### config.mk
export PLATFORM = ihp-sg13g2
export DESIGN_NAME = fp_square_seq
export DESIGN_NICKNAME = d
export VERILOG_FILES = /design/src/rtl/fp_pkg.sv /design/src/rtl/fp_classify.sv /design/src/rtl/fp_square_seq.sv
export SDC_FILE = /design/constraint.sdc
export NUM_CORES = 1
export LEC_CHECK = 0
export ABC_AREA = 1
export BUFFER_PORTS_ARGS = -buffer_cell sg13g2_buf_2
export CORE_MARGIN = 22
export CORE_UTILIZATION = 49
export CTS_CLUSTER_DIAMETER = 100
export CTS_CLUSTER_SIZE = 4
export DETAILED_ROUTE_END_ITERATION = 10
export PLACE_DENSITY_LB_ADDON = 0.25
export SLEW_MARGIN = 20
export SYNTH_ARGS = -nofsm -noshare
export SYNTH_HDL_FRONTEND = slang
export SYNTH_SLANG_ARGS = --single-unit
### constraint.sdc
create_clock -name clk -period 3.6 [get_ports clk]
set_input_delay 0.72 -clock clk [delete_from_list [all_inputs] [get_ports clk]]
set_output_delay 0.72 -clock clk [all_outputs]
set_load 0.02 [all_outputs]
### src/rtl/fp_pkg.sv
// Shared definitions for the single-precision FP datapath blocks:
// sequencer states, IEEE-754 field geometry and canonical special results.
package fp_pkg;

   typedef enum logic [1:0] {
      IDLE = 2'd0,
      MULT = 2'd1,
      NORM = 2'd2,
      DONE = 2'd3
   } state_t;

   localparam int SIGN_BIT = 31;
   localparam int EXP_W_SP = 8;
   localparam int FRAC_W_SP = 23;
   localparam int BIAS = 127;

   localparam logic [31:0] QNAN = 32'h7FC0_0000;
   localparam logic [31:0] PINF = 32'h7F80_0000;
   localparam logic [31:0] PZERO = 32'h0000_0000;

endpackage

### src/rtl/fp_classify.sv
// Combinational IEEE-754 single-precision operand classifier.
// The sign bit plays no part in classification.
module fp_classify
   import fp_pkg::*;
(
   input  logic [31:0] value,
   output logic        is_zero,
   output logic        is_inf,
   output logic        is_nan,
   output logic        is_denorm
);

   logic [EXP_W_SP-1:0]  ex;
   logic [FRAC_W_SP-1:0] fr;
   logic                 unused_sign;

   assign ex          = value[SIGN_BIT-1 -: EXP_W_SP];
   assign fr          = value[FRAC_W_SP-1:0];
   assign unused_sign = value[SIGN_BIT];

   assign is_zero   = (ex == '0) && (fr == '0);
   assign is_denorm = (ex == '0) && (fr != '0);
   assign is_inf    = (ex == '1) && (fr == '0);
   assign is_nan    = (ex == '1) && (fr != '0);

endmodule

### src/rtl/fp_square_seq.sv
// Sequential IEEE-754 single squarer: one shift-add partial product per clock,
// then a single normalise/pack step. Rounds toward zero, flushes to +0.
module fp_square_seq
   import fp_pkg::*;
#(
   parameter int MANT_W = 24,
   parameter int EXP_W  = 8,
   parameter int BIAS   = 127
) (
   input  logic        clk,
   input  logic        rst_n,
   input  logic        in_valid,
   output logic        in_ready,
   input  logic [31:0] operand,
   output logic        out_valid,
   input  logic        out_ready,
   output logic [31:0] solution,
   output logic        busy
);

   localparam int ACC_W  = 2 * MANT_W;
   localparam int CNT_W  = $clog2(MANT_W);
   localparam int FRAC_W = MANT_W - 1;
   localparam int E_W    = EXP_W + 2;

   localparam logic signed [E_W-1:0] BIAS_S = E_W'(BIAS);
   localparam logic signed [E_W-1:0] E_ONE  = E_W'(1);
   localparam logic signed [E_W-1:0] E_INF  = E_W'((1 << EXP_W) - 1);
   localparam logic signed [E_W-1:0] E_ZERO = '0;

   state_t             state, state_nxt;
   logic [EXP_W-1:0]   exp_q;
   logic [MANT_W-1:0]  mant;
   logic [CNT_W-1:0]   cnt;
   logic [ACC_W-1:0]   acc;
   logic               is_zero, is_inf, is_nan, is_denorm;
   logic               special;
   logic [31:0]        special_res;
   logic               accept;

   // Product is in [1,4): bit ACC_W-1 set means the 2.x range, so bump the exponent.
   function automatic logic [31:0] norm_pack(input logic [ACC_W-1:0] a,
                                             input logic [EXP_W-1:0] ex);
      logic signed [E_W-1:0] e;
      logic [FRAC_W-1:0]     frac;
      e = $signed({1'b0, ex, 1'b0}) - BIAS_S;
      if (a[ACC_W-1]) begin
         frac = a[ACC_W-2 -: FRAC_W];
         e    = e + E_ONE;
      end else begin
         frac = a[ACC_W-3 -: FRAC_W];
      end
      if (e >= E_INF)
         norm_pack = PINF;
      else if (e <= E_ZERO)
         norm_pack = PZERO;
      else
         norm_pack = {1'b0, e[EXP_W-1:0], frac};
   endfunction

   fp_classify u_classify (
      .value     (operand),
      .is_zero   (is_zero),
      .is_inf    (is_inf),
      .is_nan    (is_nan),
      .is_denorm (is_denorm)
   );

   assign special     = is_zero | is_denorm | is_inf | is_nan;
   assign special_res = is_nan ? QNAN : (is_inf ? PINF : PZERO);

   assign in_ready  = (state == IDLE);
   assign busy      = (state != IDLE);
   assign out_valid = (state == DONE);
   assign accept    = in_valid && in_ready;

   always_ff @(posedge clk or negedge rst_n) begin
      if (!rst_n)
         state <= IDLE;
      else
         state <= state_nxt;
   end

   always_comb begin
      state_nxt = state;
      case (state)
         IDLE: if (accept) state_nxt = special ? DONE : MULT;
         MULT: if (cnt == '0) state_nxt = NORM;
         NORM: state_nxt = DONE;
         DONE: if (out_ready) state_nxt = IDLE;
         default: state_nxt = IDLE;
      endcase
   end

   // Multiplier scans its own bits from MSB down; one conditional add per clock.
   always_ff @(posedge clk or negedge rst_n) begin
      if (!rst_n) begin
         exp_q    <= '0;
         mant     <= '0;
         cnt      <= '0;
         acc      <= '0;
         solution <= PZERO;
      end else begin
         case (state)
            IDLE: begin
               if (accept) begin
                  exp_q <= operand[FRAC_W +: EXP_W];
                  mant  <= {1'b1, operand[FRAC_W-1:0]};
                  acc   <= '0;
                  cnt   <= CNT_W'(MANT_W - 1);
                  if (special)
                     solution <= special_res;
               end
            end
            MULT: begin
               if (mant[cnt])
                  acc <= acc + (ACC_W'(mant) << cnt);
               cnt <= cnt - 1'b1;
            end
            NORM: solution <= norm_pack(acc, exp_q);
            default: ;
         endcase
      end
   end

endmodule
## After elaboration in Yosys (flattened, before gate mapping)

Index checks and enable logic that the tools add are counted.

- Register bits after elaboration: 119
- Word-level logic and storage cells: 66

- Add/subtract/negate cells: 4
- Order comparisons: 3
- Equality and inequality tests: 9
- Shifts and indexed selects: 1
- Muxes and demuxes: 22
- Bitwise logic cells: 3
- Reductions and logical operators: 18

Operators with widths:

| operator | number |
|---|---|
| $mux W31 | 4 |
| $mux W48 | 2 |
| $pmux W48 S2 | 1 |
| $mux W32 | 2 |
| $pmux W32 S2 | 1 |
| $add A48 B48 Y48 | 1 |
| $shl A24 B5 Y48 | 1 |
| $logic_not A23 Y1 | 1 |
| $mux W23 | 1 |
| $reduce_bool A23 Y1 | 1 |
| $mux W10 | 2 |
| $add A10 B2 Y10 const B | 1 |
| $ge A10 B9 Y1 const B | 1 |
| $le A10 B1 Y1 const B | 1 |
| $pmux W5 S2 | 1 |
| $sub A9 B7 Y10 const B | 1 |
| $reduce_and A3 Y1 | 3 |
| $eq A8 B8 Y1 const B | 1 |
| $logic_not A8 Y1 | 1 |
| $mux W2 | 4 |
| $pmux W2 S4 | 1 |
| $lt A5 B6 Y1 const B | 1 |
| $ne A2 B1 Y1 const B | 3 |
| $reduce_bool A2 Y1 | 3 |
| other kinds (12) | 21 |

## Logic depth before layout (Yosys ltp)

Gate-level depths: netlist (run 1).

- Word-level depth: 8
- Depth in mapped cells: 44

## Modules after synthesis

From an unflattened synthesis (run 1), not the netlist that was laid out.

- Cells, all modules: 1367
- Area, all modules: 16472.5 µm²

By module, submodules not included:

| module | instances | cells an instance | area each (µm²) | sequential area each (µm²) |
|---|---|---|---|---|
| fp_square_seq | 1 | 1321 | 16031.6 | 5780.7 |
| fp_classify | 1 | 46 | 440.9 | 0.0 |

## Worst setup path after synthesis (run 1)

OpenSTA, ideal clock, no wires.

- Path kind: flip-flop to flip-flop
- Start: reg cnt[0]
- End: reg acc[44]
- Arrival: 2.660 ns
- Setup slack: 0.813 ns
- Stages on the path, launching flop included: 45
- Buffers on the path: 1
- Period minus slack after synthesis: 2.787 ns
- Path through: dfrbpq_1 -> buf_16 -> nor2_2 -> inv_4 -> nor2_2 -> nand2_2 -> nor3_2 -> nand2_2 -> o21ai_1 -> nand2_2 -> nand2_2 -> nand2_2 -> nand2_2 -> nand2_2 -> nand2_2 -> nand3_1 -> nand2_2 -> nand3_1 -> (+9 left out) -> nand2_1 -> nand2_2 -> nand2_2 -> nand2b_2 -> nand2_2 -> nand2_2 -> nand2_1 -> nand2_2 -> nand2_2 -> nand2_2 -> nand2_1 -> nand2_2 -> nand2_2 -> nand2_2 -> nand2_1 -> nand3_1 -> nand2_1 -> o21ai_1

- Cells in the longest elaborated chain, start to end: 4
- Elaborated cells between the ends (all ways): 8
- Classes of those cells: add/sub (1); eq/ne (1); shift (1); mux (4); reduce/logical (1)

RTL lines:

| element | line | RTL |
|---|---|---|
| from (decl) | fp_square_seq.sv:34 | `logic [CNT_W-1:0] cnt;` |
| from (signal assigned) | fp_square_seq.sv:110 | `cnt <= CNT_W'(MANT_W - 1);` |
| from (signal assigned) | fp_square_seq.sv:118 | `cnt <= cnt - 1'b1;` |
| $shl A24 B5 Y48 or $bmux W1 S5 (tied branches) | fp_square_seq.sv:117, fp_square_seq.sv:116 |  |
| $add A48 B48 Y48 or $mux W1 (tied branches) | fp_square_seq.sv:117, fp_square_seq.sv:116 |  |
| $mux W48 or $ne A2 B2 Y1 (tied branches) | -- |  |
| $pmux W48 S2 or $reduce_and A3 Y1 (tied branches) | -- |  |
| to (signal assigned) | fp_square_seq.sv:117 | `acc <= acc + (ACC_W'(mant) << cnt);` |
| to (decl) | fp_square_seq.sv:35 | `logic [ACC_W-1:0] acc;` |

Parallel ways exist; a longest one is shown, timed or not. The select of a mux whose other input is x is not followed.
A chain may end at the register's enable or synchronous reset.

## Worst setup path after layout (run 1)

- Start: reg cnt[0]
- End: reg acc[47]

Same word-level chain as after synthesis.

==> metrics.log, run 1 <==
INFO  metric fin_crit = 3.30 ns
INFO  metric synth_seq_cells = 118
INFO  metric metal2_wire_length = 16.9 mm
INFO  metric h-tree-depth = 5
INFO  metric drc = 0
INFO  metric number_of_distinct_library_cell_variants_in_the_gate_level_netlist_after_synthesis = 34
INFO  metric cts_hold_buffers = 0
INFO  metric worst-path-buf-inv = 3
INFO  metric grt_max_degree = 17
INFO  metric layout-drive-gt1-share = 11.8%
INFO  metric hold_path_depth = 2
INFO  metric critical_path_peak_fanout = 8
INFO  metric worst_setup_path_startpoint = cnt[0]$_DFFE_PN0P_
INFO  metric critical_path.top_delay_family = simple AND/OR/NAND/NOR gates
INFO  metric cts_made_buffers = 49
INFO  metric final_standard_cell_count_with_taps_included_and_fillers_excluded = approximately 1.6k
INFO  metric timing.hold.worst.class = flip-flop to flip-flop
INFO  metric setup_viol_count_final = 0
INFO  metric finalHoldViolations = 0
INFO  metric placed_cells_incl_taps = 1495
INFO  metric ctsRootBufferMaster = buf_8
INFO  metric drtPass1Iterations = 4
INFO  metric synthesis.area = 16600 um^2
INFO  metric detailroute.via_count = 9027
INFO  metric critPathLaunchType = flip-flop
INFO  metric clk_path_buf_depth = 3
INFO  metric final_core_utilization = 56.8%
INFO  metric rr_worst_depth = 39
INFO  metric synth.net_count = 1427
INFO  metric top_layer_used = Metal4
INFO  metric tritoncts = done
INFO  metric critical-path-max-stage-delay = ~0.24 ns
INFO  metric dr_wl_metal4 = 1.24 mm
INFO  metric drt-initial-drc-count = 416
INFO  metric startpoint_of_the_worst_slack_reg_to_reg_timing_path = cnt[0]$_DFFE_PN0P_
INFO  metric die_width = roughly 230 um
INFO  metric worst_clock_skew = 0.0117 ns
INFO  metric violated_checks = fanout limit
INFO  metric yosys_most_used_dff = dfrbpq_1
INFO  metric clkLatencyLatePin = 0.38 ns
INFO  metric grt.total_usage = 8.38%
INFO  metric crit_type = flip-flop to flip-flop
INFO  metric metal3_length = approximately 15 mm
INFO  metric dieArea = 52100 um^2
INFO  metric worst-path-stages = 39
INFO  metric port_buffers = 68
INFO  metric ys.warnings.count = 1
INFO  metric clkSlewWorstSetupHoldPaths = 0.02 ns
INFO  metric cp.arrival = around 3.6 ns
INFO  metric gp_routability_congestion = 0.527
INFO  metric timing_max_transition_violations_final = 0
INFO  metric fanout_violations = 1
INFO  metric ioPinCount = 71
INFO  metric timing.critical_path.mode_cell = nand2_2
INFO  metric post-dp-hpwl = 26.4 mm
INFO  metric syn_avg_cell_area = 11.9 um^2
INFO  metric antenna_found_initial = 0
INFO  metric post_drt_via_cell_ratio = 5.80
INFO  metric wl_per_cell = ~21 um
INFO  metric tightestPinTransition = 0.335 ns
INFO  metric design.final.nets = 1584
INFO  metric initial_core_util = 49.8%
INFO  metric grt_first_pass_wirelength = 52.2 mm
INFO  metric drt_wl_total = 32.8 mm
INFO  metric crit_path_end = acc[47]$_DFFE_PN0P_
INFO  metric die_y = 228 um
INFO  metric placement_rows = 48
INFO  metric maxClockFrequency = 303 MHz
INFO  metric ys_seq_area_share = 34.8%
INFO  metric first_global_vias = 8820
INFO  metric grt.overflow.total = 0
INFO  metric final_min_period_over_clock_period = between 90% and 100%
INFO  metric numClockSinks = 118
INFO  metric worst_relative_slew_slack = just under 90%
INFO  metric layout_commonest_cell = nand2_1
INFO  metric crit_path_end_kind = flip-flop
INFO  metric ant_nets = 0
INFO  metric syn-instance-count = around 1.4k
INFO  metric run_status = finished, violations left
INFO  metric critPathSlowestCell = dfrbpq_2
INFO  metric number_of_inserted_diodes = 0
INFO  metric timing.max_cap.violations = 0
INFO  metric crit_path_required_time = a little under 4 ns
INFO  metric timing.reg2reg.setup_slack = 0.30 ns
INFO  metric tap-cell-count = 0
INFO  metric leading_cell_types_in_the_layout_fill_and_taps_excluded = nand2_1, inv_1, o21ai_1
INFO  metric area_delta_synth_final = 14.1%
INFO  metric timing.setup.tns = 0 ns
INFO  metric crit-reg2reg-capture = acc[47]$_DFFE_PN0P_
INFO  metric coreArea = around 33000 um^2
[metrics by stage]
step	hold slack (ns)	area, um^2	setup slack, ns
after floorplan	0.271	16600	0.813
after global placement	0.281	17400	0.257
after detailed placement	0.286	17400	0.186
after CTS	0.294	18900	0.165
after global routing	0.305	19000	-0.00606
final	0.289	19000	0.298
[area by class of cell]
class / count / area (um^2)
fillers: 1927 / 14400
flip-flops and latches: 118 / 5780
inverters: 197 / 1100
repair buffers: 172 / 1380
clock inverters: 10 / 54.4
clock buffers: 49 / 1500
tie cells: 1 / 7.26
multi-input cells: 1009 / 9140
[sequential cells by signal, indices dropped and copies added (netlist names)]
register and count:
acc 48, mant 24, state 2, cnt 5
solution 31, exp_q 8
[synthesized netlist by cell type, types with 5 or more instances]
library cell,n,area share (%)
nand2_1,258,11
o21ai_1,200,11
inv_1,192,6.3
nor2_1,128,5.6
dfrbpq_1,118,35
a21oi_1,93,5.1
nand3_1,70,3.8
buf_1,55,2.4
nand2_2,47,3.1
nand2b_1,44,2.4
mux2_1,28,3.1
nor2b_1,28,1.5
xnor2_1,22,1.9
nor3_1,16,0.87
a21o_1,13,0.99
and2_1,13,0.71
a22oi_1,10,0.65
nor4_1,10,0.66
nand3b_1,9,0.69
a221oi_1,6,0.52
buf_8,5,0.71
nand4_1,5,0.33
[worst min-delay path: stages, from the launching register on]
cell	delay (ns)
dfrbpq_1	0.18
a21oi_1	0.05
nor2_1	0.03
[cells by family after synthesis]
kind of cell,Yosys count,synth area share [%]
AOI/OAI and AO/OA,322,18.2
xor gates and xnor gates,24,2.10
buffers and inverters,263,10.3
DFF,118,34.8
muxes,28,3.06
other,1,0.0437
and+or+nand+nor,635,31.5
[what timing repair did]
item                                    in CTS  in global routing
setup buffers                                0                  2
gates resized for setup                      0                 10
endpoints found under the setup margin       0                  9
[worst min-delay path by stage]
stage / startpoint / endpoint / slack, ns
5_1_grt: solution[8]$_DFFE_PN0P_ / solution[8]$_DFFE_PN0P_ / 0.31
2_1_floorplan: acc[0]$_DFFE_PN0P_ / acc[0]$_DFFE_PN0P_ / 0.27
4_1_cts: acc[0]$_DFFE_PN0P_ / acc[0]$_DFFE_PN0P_ / 0.29
3_5_place_dp: solution[22]$_DFFE_PN0P_ / solution[22]$_DFFE_PN0P_ / 0.29
6_report: acc[0]$_DFFE_PN0P_ / acc[0]$_DFFE_PN0P_ / 0.29
3_3_place_gp: acc[0]$_DFFE_PN0P_ / acc[0]$_DFFE_PN0P_ / 0.28
[layer usage]
layer	global-route usage (%)	up-vias
Metal5	0	-
Metal4	0.0766	0
Metal3	13.7	229
Metal2	20.5	3914
Metal1	-	4884
Power of run 1 is not shown: default switching activity piles up to over one toggle a cycle in this logic, so the estimate is an artifact.
==> run 2, diff against run 1 <==
CELL_PAD_IN_SITES_DETAIL_PLACEMENT = 0   (was default)
CELL_PAD_IN_SITES_GLOBAL_PLACEMENT = 1   (was default)
CORE_UTILIZATION = 47   (was 49)
PLACE_DENSITY_LB_ADDON = 0.1   (was 0.25)
==> metrics.log, run 2 (synthesis results as in run 1) <==
INFO  metric run_status = finished, violations left
INFO  metric violated_checks = fanout limit
INFO  metric crit_path_required_time = 3.85 ns (about the same)
INFO  metric tightestPinTransition = 0.326 ns (-0.00877 ns)
INFO  metric drt-initial-drc-count = 372 (-11%)
INFO  metric post_drt_via_cell_ratio = 5.72 (-1.4%)
INFO  metric metal3_length = 15.3 mm (+4.7%)
INFO  metric grt_max_degree = 17 (unchanged)
INFO  metric clk_path_buf_depth = 3 (unchanged)
INFO  metric final_min_period_over_clock_period = 90.2% (-1.6 points)
INFO  metric timing.reg2reg.setup_slack = 0.35 ns (+0.06 ns)
INFO  metric fanout_violations = 1 (unchanged)
INFO  metric dr_wl_metal4 = 806 um (-35%)
INFO  metric drtPass1Iterations = 4 (unchanged)
INFO  metric maxClockFrequency = 308 MHz (+1.7%)
INFO  metric gr-usage-metal3 = 14.1% (+0.39 points)
INFO  metric gp_routability_congestion = 0.516 (-2.1%)
INFO  metric critical_path.top_delay_family = simple AND/OR/NAND/NOR gates
INFO  metric grt.metal4_usage = 0.0730% (-0.0037 points)
INFO  metric first_global_vias = 9007 (+2.1%)
INFO  metric tap-cell-count = 0 (unchanged)
INFO  metric flip_flop_and_latch_area = 5780 um^2 (unchanged)
INFO  metric worst_relative_slew_slack = 87.0% (+0.35 points)
INFO  metric max_flop_register = acc
INFO  metric metal2_wire_length = 17.5 mm (+3.3%)
INFO  metric ant_nets = 0 (unchanged)
INFO  metric wl_per_cell = 21.5 um (+2.1%)
INFO  metric area_of_combinational_cells_with_multiple_inputs = 9140 um^2 (about the same)
INFO  metric finalHoldViolations = 0 (unchanged)
INFO  metric numClockSinks = 118 (unchanged)
INFO  metric timing.hold.worst.class = flip-flop to flip-flop
INFO  metric cts_made_buffers = 49 (unchanged)
INFO  metric detailroute.via_count = 8932 (-1.1%)
INFO  metric antenna_found_initial = 0 (unchanged)
INFO  metric ctsRootBufferMaster = buf_8
INFO  metric coreArea = 34800 um^2 (+4.2%)
INFO  metric timing_max_transition_violations_final = 0 (unchanged)
INFO  metric dieArea = 53800 um^2 (+3.4%)
INFO  metric grt_first_pass_wirelength = 54.1 mm (+3.8%)
INFO  metric die_width = 232 um (+1.7%)
INFO  metric nFillCells = 2102 (+9.1%)
INFO  metric drc = 0 (unchanged)
INFO  metric layout-drive-gt1-share = 12.0% (+0.15 points)
INFO  metric worst-path-buf-inv = 2 (-1)
INFO  metric crit_path_end = acc[47]$_DFFE_PN0P_
INFO  metric largest_reg_flops = 48 (unchanged)
INFO  metric timing.setup.tns = 0 ns (unchanged)
INFO  metric clkLatencyLatePin = 0.37 ns (about the same)
INFO  metric grtUsagemetal2 = 20.0% (-0.58 points)
INFO  metric critical-path-max-stage-delay = 0.25 ns (about the same)
INFO  metric design.final.nets = 1589 (+0.32%)
INFO  metric area_delta_synth_final = 14.4%
INFO  metric global_route.peak_usage_layer = Metal2
INFO  metric setup_viol_count_final = 0 (unchanged)
INFO  metric layout_commonest_cell = nand2_1
INFO  metric timing.critical_path.mode_cell = nand2_2
INFO  metric worst_setup_path_startpoint = cnt[1]$_DFFE_PN0P_
INFO  metric cp.arrival = 3.50 ns (-0.05 ns)
INFO  metric crit_path_end_kind = flip-flop
INFO  metric worst-path-stages = 37 (-5.1%)
INFO  metric initial_core_util = 47.8% (-2.0 points)
INFO  metric critPathSlowestCell = dfrbpq_1
INFO  metric critical_path_peak_fanout = 7 (-1)
INFO  metric port_buffers = 68 (unchanged)
INFO  metric crit_type = flip-flop to flip-flop
INFO  metric startpoint_of_the_worst_slack_reg_to_reg_timing_path = cnt[1]$_DFFE_PN0P_
INFO  metric placement_rows = 49 (+2.1%)
INFO  metric leading_cell_types_in_the_layout_fill_and_taps_excluded = nand2_1, inv_1, o21ai_1
INFO  metric fin_crit = 3.25 ns (-0.0562 ns)
INFO  metric grt.overflow.total = 0 (unchanged)
INFO  metric worst_clock_skew = 0.00835 ns (-0.00338 ns)
INFO  metric drt_wl_total = 33.6 mm (+2.5%)
INFO  metric crit-reg2reg-capture = acc[47]$_DFFE_PN0P_
INFO  metric number_of_inserted_diodes = 0 (unchanged)
INFO  metric post-dp-hpwl = 26.9 mm (+2.1%)
INFO  metric rr_worst_depth = 37 (-5.1%)
INFO  metric timing.max_cap.violations = 0 (unchanged)
INFO  metric ioPinCount = 71 (unchanged)
INFO  metric grt.total_usage = 8.37% (-0.014 points)
INFO  metric critPathLaunchType = flip-flop
INFO  metric h-tree-depth = 5 (unchanged)
INFO  metric die_y = 232 um (+1.7%)
INFO  metric clkSlewWorstSetupHoldPaths = 0.02 ns (about the same)
INFO  metric largest_registers = acc: 48 flops, solution: 31 flops, mant: 24 flops
INFO  metric tritoncts = done
INFO  metric cts_hold_buffers = 0 (unchanged)
run 2: changes by cell type in the layout (fill, tap and decap cells not counted), sizes merged:
cell  delta
buf      +5
run 2: worst register-to-register path: cells and delay by family, from the launching register on:
family / cells / stage delay (ns)
AO/OA/AOI/OAI: 3 / 0.29
flip-flops: 1 / 0.25
buffers and inverters: 2 / 0.21
AND/OR/NAND/NOR: 32 / 2.40
run 2: layout make-up:
cell class                      instances  share of cell area (%)
Multi-Input combinational cell       1009                    48.1
Timing Repair Buffer                  177                    7.46
Clock inverter                         10                   0.286
Sequential cell                       118                    30.4
Clock buffer                           49                    7.91
Tie cell                                1                  0.0382
Inverter                              197                    5.77
run 2: how the worst min path moves through the flow:
| stage | start | endpoint | cells past startpoint |
|---|---|---|---|
| after floorplan | acc[0]$_DFFE_PN0P_ | acc[0]$_DFFE_PN0P_ | 2 |
| after global placement | solution[22]$_DFFE_PN0P_ | solution[22]$_DFFE_PN0P_ | 2 |
| after detailed placement | solution[22]$_DFFE_PN0P_ | solution[22]$_DFFE_PN0P_ | 2 |
| after CTS | solution[22]$_DFFE_PN0P_ | solution[22]$_DFFE_PN0P_ | 2 |
| after global routing | solution[5]$_DFFE_PN0P_ | solution[5]$_DFFE_PN0P_ | 2 |
| final | solution[22]$_DFFE_PN0P_ | solution[22]$_DFFE_PN0P_ | 2 |
run 2: what timing repair did:
item                                    CTS  global route
endpoints found under the setup margin    0             9
resized for setup                         0             9
setup buffers                             0             4
run 2: metal layers:
metal | vias up | share of wire, %
Metal5 | - | 0
Metal4 | 0 | 2.4
Metal3 | 142 | 46
Metal2 | 3901 | 52
Metal1 | 4889 | -
run 2: metrics by stage:
stage | hold WS (ns) | setup slack [ns] | area (um^2) | std cells | util, %
final | 0.286 | 0.354 | 19000 | 1561 | 54.7
after global routing | 0.308 | -0.00754 | 19000 | 1561 | 54.7
after CTS | 0.291 | 0.185 | 18900 | 1557 | 54.5
after detailed placement | 0.284 | 0.198 | 17400 | 1498 | 50.0
after global placement | 0.280 | 0.255 | 17400 | 1498 | 50.0
after floorplan | 0.271 | 0.813 | 16600 | 1391 | -
Power of run 2 is left out for the same reason.
==> run 3, diff against run 2 <==
MAX_ROUTING_LAYER = Metal4   (was default)
==> metrics.log, run 3 (synthesis results as in run 1) <==
INFO  metric beginning_of_the_worst_hold_path = solution[22]$_DFFE_PN0P_
INFO  metric startpoint_of_the_worst_slack_reg_to_reg_timing_path = cnt[0]$_DFFE_PN0P_
INFO  metric clkSlewWorstSetupHoldPaths = 0.02 ns (about the same)
INFO  metric drc = 0 (unchanged)
INFO  metric timing.hold.worst.class = flip-flop to flip-flop
INFO  metric post_drt_via_cell_ratio = 5.72 (about the same)
INFO  metric layout-drive-gt1-share = 12.0% (unchanged)
INFO  metric critPathSlowestCell = dfrbpq_2
INFO  metric numClockSinks = 118 (unchanged)
INFO  metric initial_core_util = 47.8% (unchanged)
INFO  metric grt_max_degree = 17 (unchanged)
INFO  metric cp.arrival = 3.50 ns (about the same)
INFO  metric grt_first_pass_wirelength = 54.2 mm (about the same)
INFO  metric gp_routability_congestion = 0.638 (+24%)
INFO  metric number_of_inserted_diodes = 0 (unchanged)
INFO  metric placed_cells_incl_taps = 1498 (unchanged)
INFO  metric placement_rows = 49 (unchanged)
INFO  metric crit_path_required_time = 3.85 ns (about the same)
INFO  metric first_global_vias = 9056 (+0.54%)
INFO  metric leading_cell_types_in_the_layout_fill_and_taps_excluded = nand2_1, inv_1, o21ai_1
INFO  metric crit-reg2reg-capture = acc[47]$_DFFE_PN0P_
INFO  metric drt_wl_total = 33.6 mm (-0.10%)
INFO  metric critical-path-max-stage-delay = 0.24 ns (about the same)
INFO  metric worst_relative_slew_slack = 87.3% (+0.26 points)
INFO  metric crit_type = flip-flop to flip-flop
INFO  metric final_min_period_over_clock_period = 90.1% (about the same)
INFO  metric port_buffers = 68 (unchanged)
INFO  metric crit_path_end_kind = flip-flop
INFO  metric wl_per_cell = 21.5 um (-0.10%)
INFO  metric area_delta_synth_final = 14.4% (unchanged)
INFO  metric violated_checks = fanout limit
INFO  metric fin_crit = 3.24 ns (-0.00160 ns)
INFO  metric clk_path_buf_depth = 3 (unchanged)
INFO  metric critPathLaunchType = flip-flop
INFO  metric tightestPinTransition = 0.319 ns (-0.00658 ns)
INFO  metric finalHoldViolations = 0 (unchanged)
INFO  metric ant_nets = 0 (unchanged)
INFO  metric timing.critical_path.mode_cell = nand2_2
INFO  metric setup_viol_count_final = 0 (unchanged)
INFO  metric post-dp-hpwl = 26.9 mm (unchanged)
INFO  metric coreArea = 34800 um^2 (unchanged)
INFO  metric hold_path_depth = 2 (unchanged)
INFO  metric largest_reg_flops = 48 (unchanged)
INFO  metric tap-cell-count = 0 (unchanged)
INFO  metric setup_ws = 0.356 ns (+0.00160 ns)
INFO  metric die_y = 232 um (unchanged)
INFO  metric ctsRootBufferMaster = buf_8
INFO  metric cts_made_buffers = 49 (unchanged)
INFO  metric timing.reg2reg.setup_slack = 0.36 ns (about the same)
INFO  metric maxClockFrequency = 308 MHz (about the same)
INFO  metric critical_path_peak_fanout = 8 (+1)
INFO  metric drtPass1Iterations = 4 (unchanged)
INFO  metric placement.setup.worst_slack = 0.198 ns (unchanged)
INFO  metric largest_registers = acc: 48 flops, solution: 31 flops, mant: 24 flops
INFO  metric drt-initial-drc-count = 361 (-3.0%)
INFO  metric h-tree-depth = 5 (unchanged)
INFO  metric clkLatencyLatePin = 0.37 ns (about the same)
INFO  metric final_standard_cell_count_with_taps_included_and_fillers_excluded = 1561 (unchanged)
INFO  metric timing.setup.tns = 0 ns (unchanged)
INFO  metric timing.max_cap.violations = 0 (unchanged)
INFO  metric run_status = finished, violations left
INFO  metric die_width = 232 um (unchanged)
INFO  metric design.final.nets = 1589 (unchanged)
INFO  metric tritoncts = done
INFO  metric timing_max_transition_violations_final = 0 (unchanged)
INFO  metric cts_hold_buffers = 0 (unchanged)
INFO  metric rr_worst_depth = 40 (+8.1%)
INFO  metric max_flop_register = acc
INFO  metric dieArea = 53800 um^2 (unchanged)
INFO  metric detailroute.via_count = 8934 (+0.022%)
INFO  metric worst_clock_skew = 0.00963 ns (+0.00128 ns)
INFO  metric antenna_found_initial = 0 (unchanged)
INFO  metric ioPinCount = 71 (unchanged)
INFO  metric grt.overflow.total = 0 (unchanged)
INFO  metric layout_commonest_cell = nand2_1
INFO  metric grt.total_usage = 11.6% (+3.2 points)
INFO  metric min_delay_worst_endpoint = solution[22]$_DFFE_PN0P_
INFO  metric fanout_violations = 1 (unchanged)
## run 3: cell counts in the layout (fill, tap and decap cells not counted)
No cell type changed its count.
## run 3: critical path, delay by kind of cell (launching register included)
family          cells  cell delay [ns]
simple gates       38             2.69
buf+inv             1             0.04
compound gates      1             0.16
flops               1             0.24
## run 3: per-layer routing
| metal | up-vias | track usage, % | wire (um) | part of all wire, % |
|---|---|---|---|---|
| Metal5 | - | - | 0 | 0 |
| Metal4 | 0 | 0.0730 | 813 | 2.4 |
| Metal3 | 140 | 14.0 | 15300 | 46 |
| Metal2 | 3905 | 20.0 | 17400 | 52 |
| Metal1 | 4889 | - | - | - |
## run 3: worst max path at each step
| stage | to | cells after the start | start | slack (ns) |
|---|---|---|---|---|
| after floorplan | acc[44]$_DFFE_PN0P_ | 44 | cnt[0]$_DFFE_PN0P_ | 0.81 |
| after global placement | acc[47]$_DFFE_PN0P_ | 38 | cnt[0]$_DFFE_PN0P_ | 0.25 |
| after detailed placement | acc[47]$_DFFE_PN0P_ | 38 | cnt[0]$_DFFE_PN0P_ | 0.20 |
| after CTS | acc[47]$_DFFE_PN0P_ | 38 | cnt[0]$_DFFE_PN0P_ | 0.19 |
| after global routing | acc[45]$_DFFE_PN0P_ | 36 | cnt[1]$_DFFE_PN0P_ | -0.008 |
| final | acc[47]$_DFFE_PN0P_ | 40 | cnt[0]$_DFFE_PN0P_ | 0.36 |
## run 3: cell type report
cell class              instances  area [um^2]
fillers                      2102        15800
clock inverters                10         54.4
inverters                     197         1100
tie cells                       1         7.26
flip-flops and latches        118         5780
clock buffers                  49         1500
repair buffers                177         1420
multi-input cells            1009         9140
## run 3: through the flow
| step | area, um^2 | utilization, % | hold slack (ns) |
|---|---|---|---|
| 6_report | 19000 | 54.7 | 0.286 |
| 5_1_grt | 19000 | 54.7 | 0.308 |
| 4_1_cts | 18900 | 54.5 | 0.291 |
| 3_5_place_dp | 17400 | 50.0 | 0.284 |
| 3_3_place_gp | 17400 | 50.0 | 0.280 |
| 2_1_floorplan | 16600 | - | 0.271 |
## run 3: timing repair
| item | in CTS | in global routing |
|---|---|---|
| setup endpoints to repair | 0 | 9 |
| gates resized for setup | 0 | 9 |
| hold endpoints to repair | 0 | 0 |
| setup buffers | 0 | 4 |
Power of run 3 is left out for the same reason.
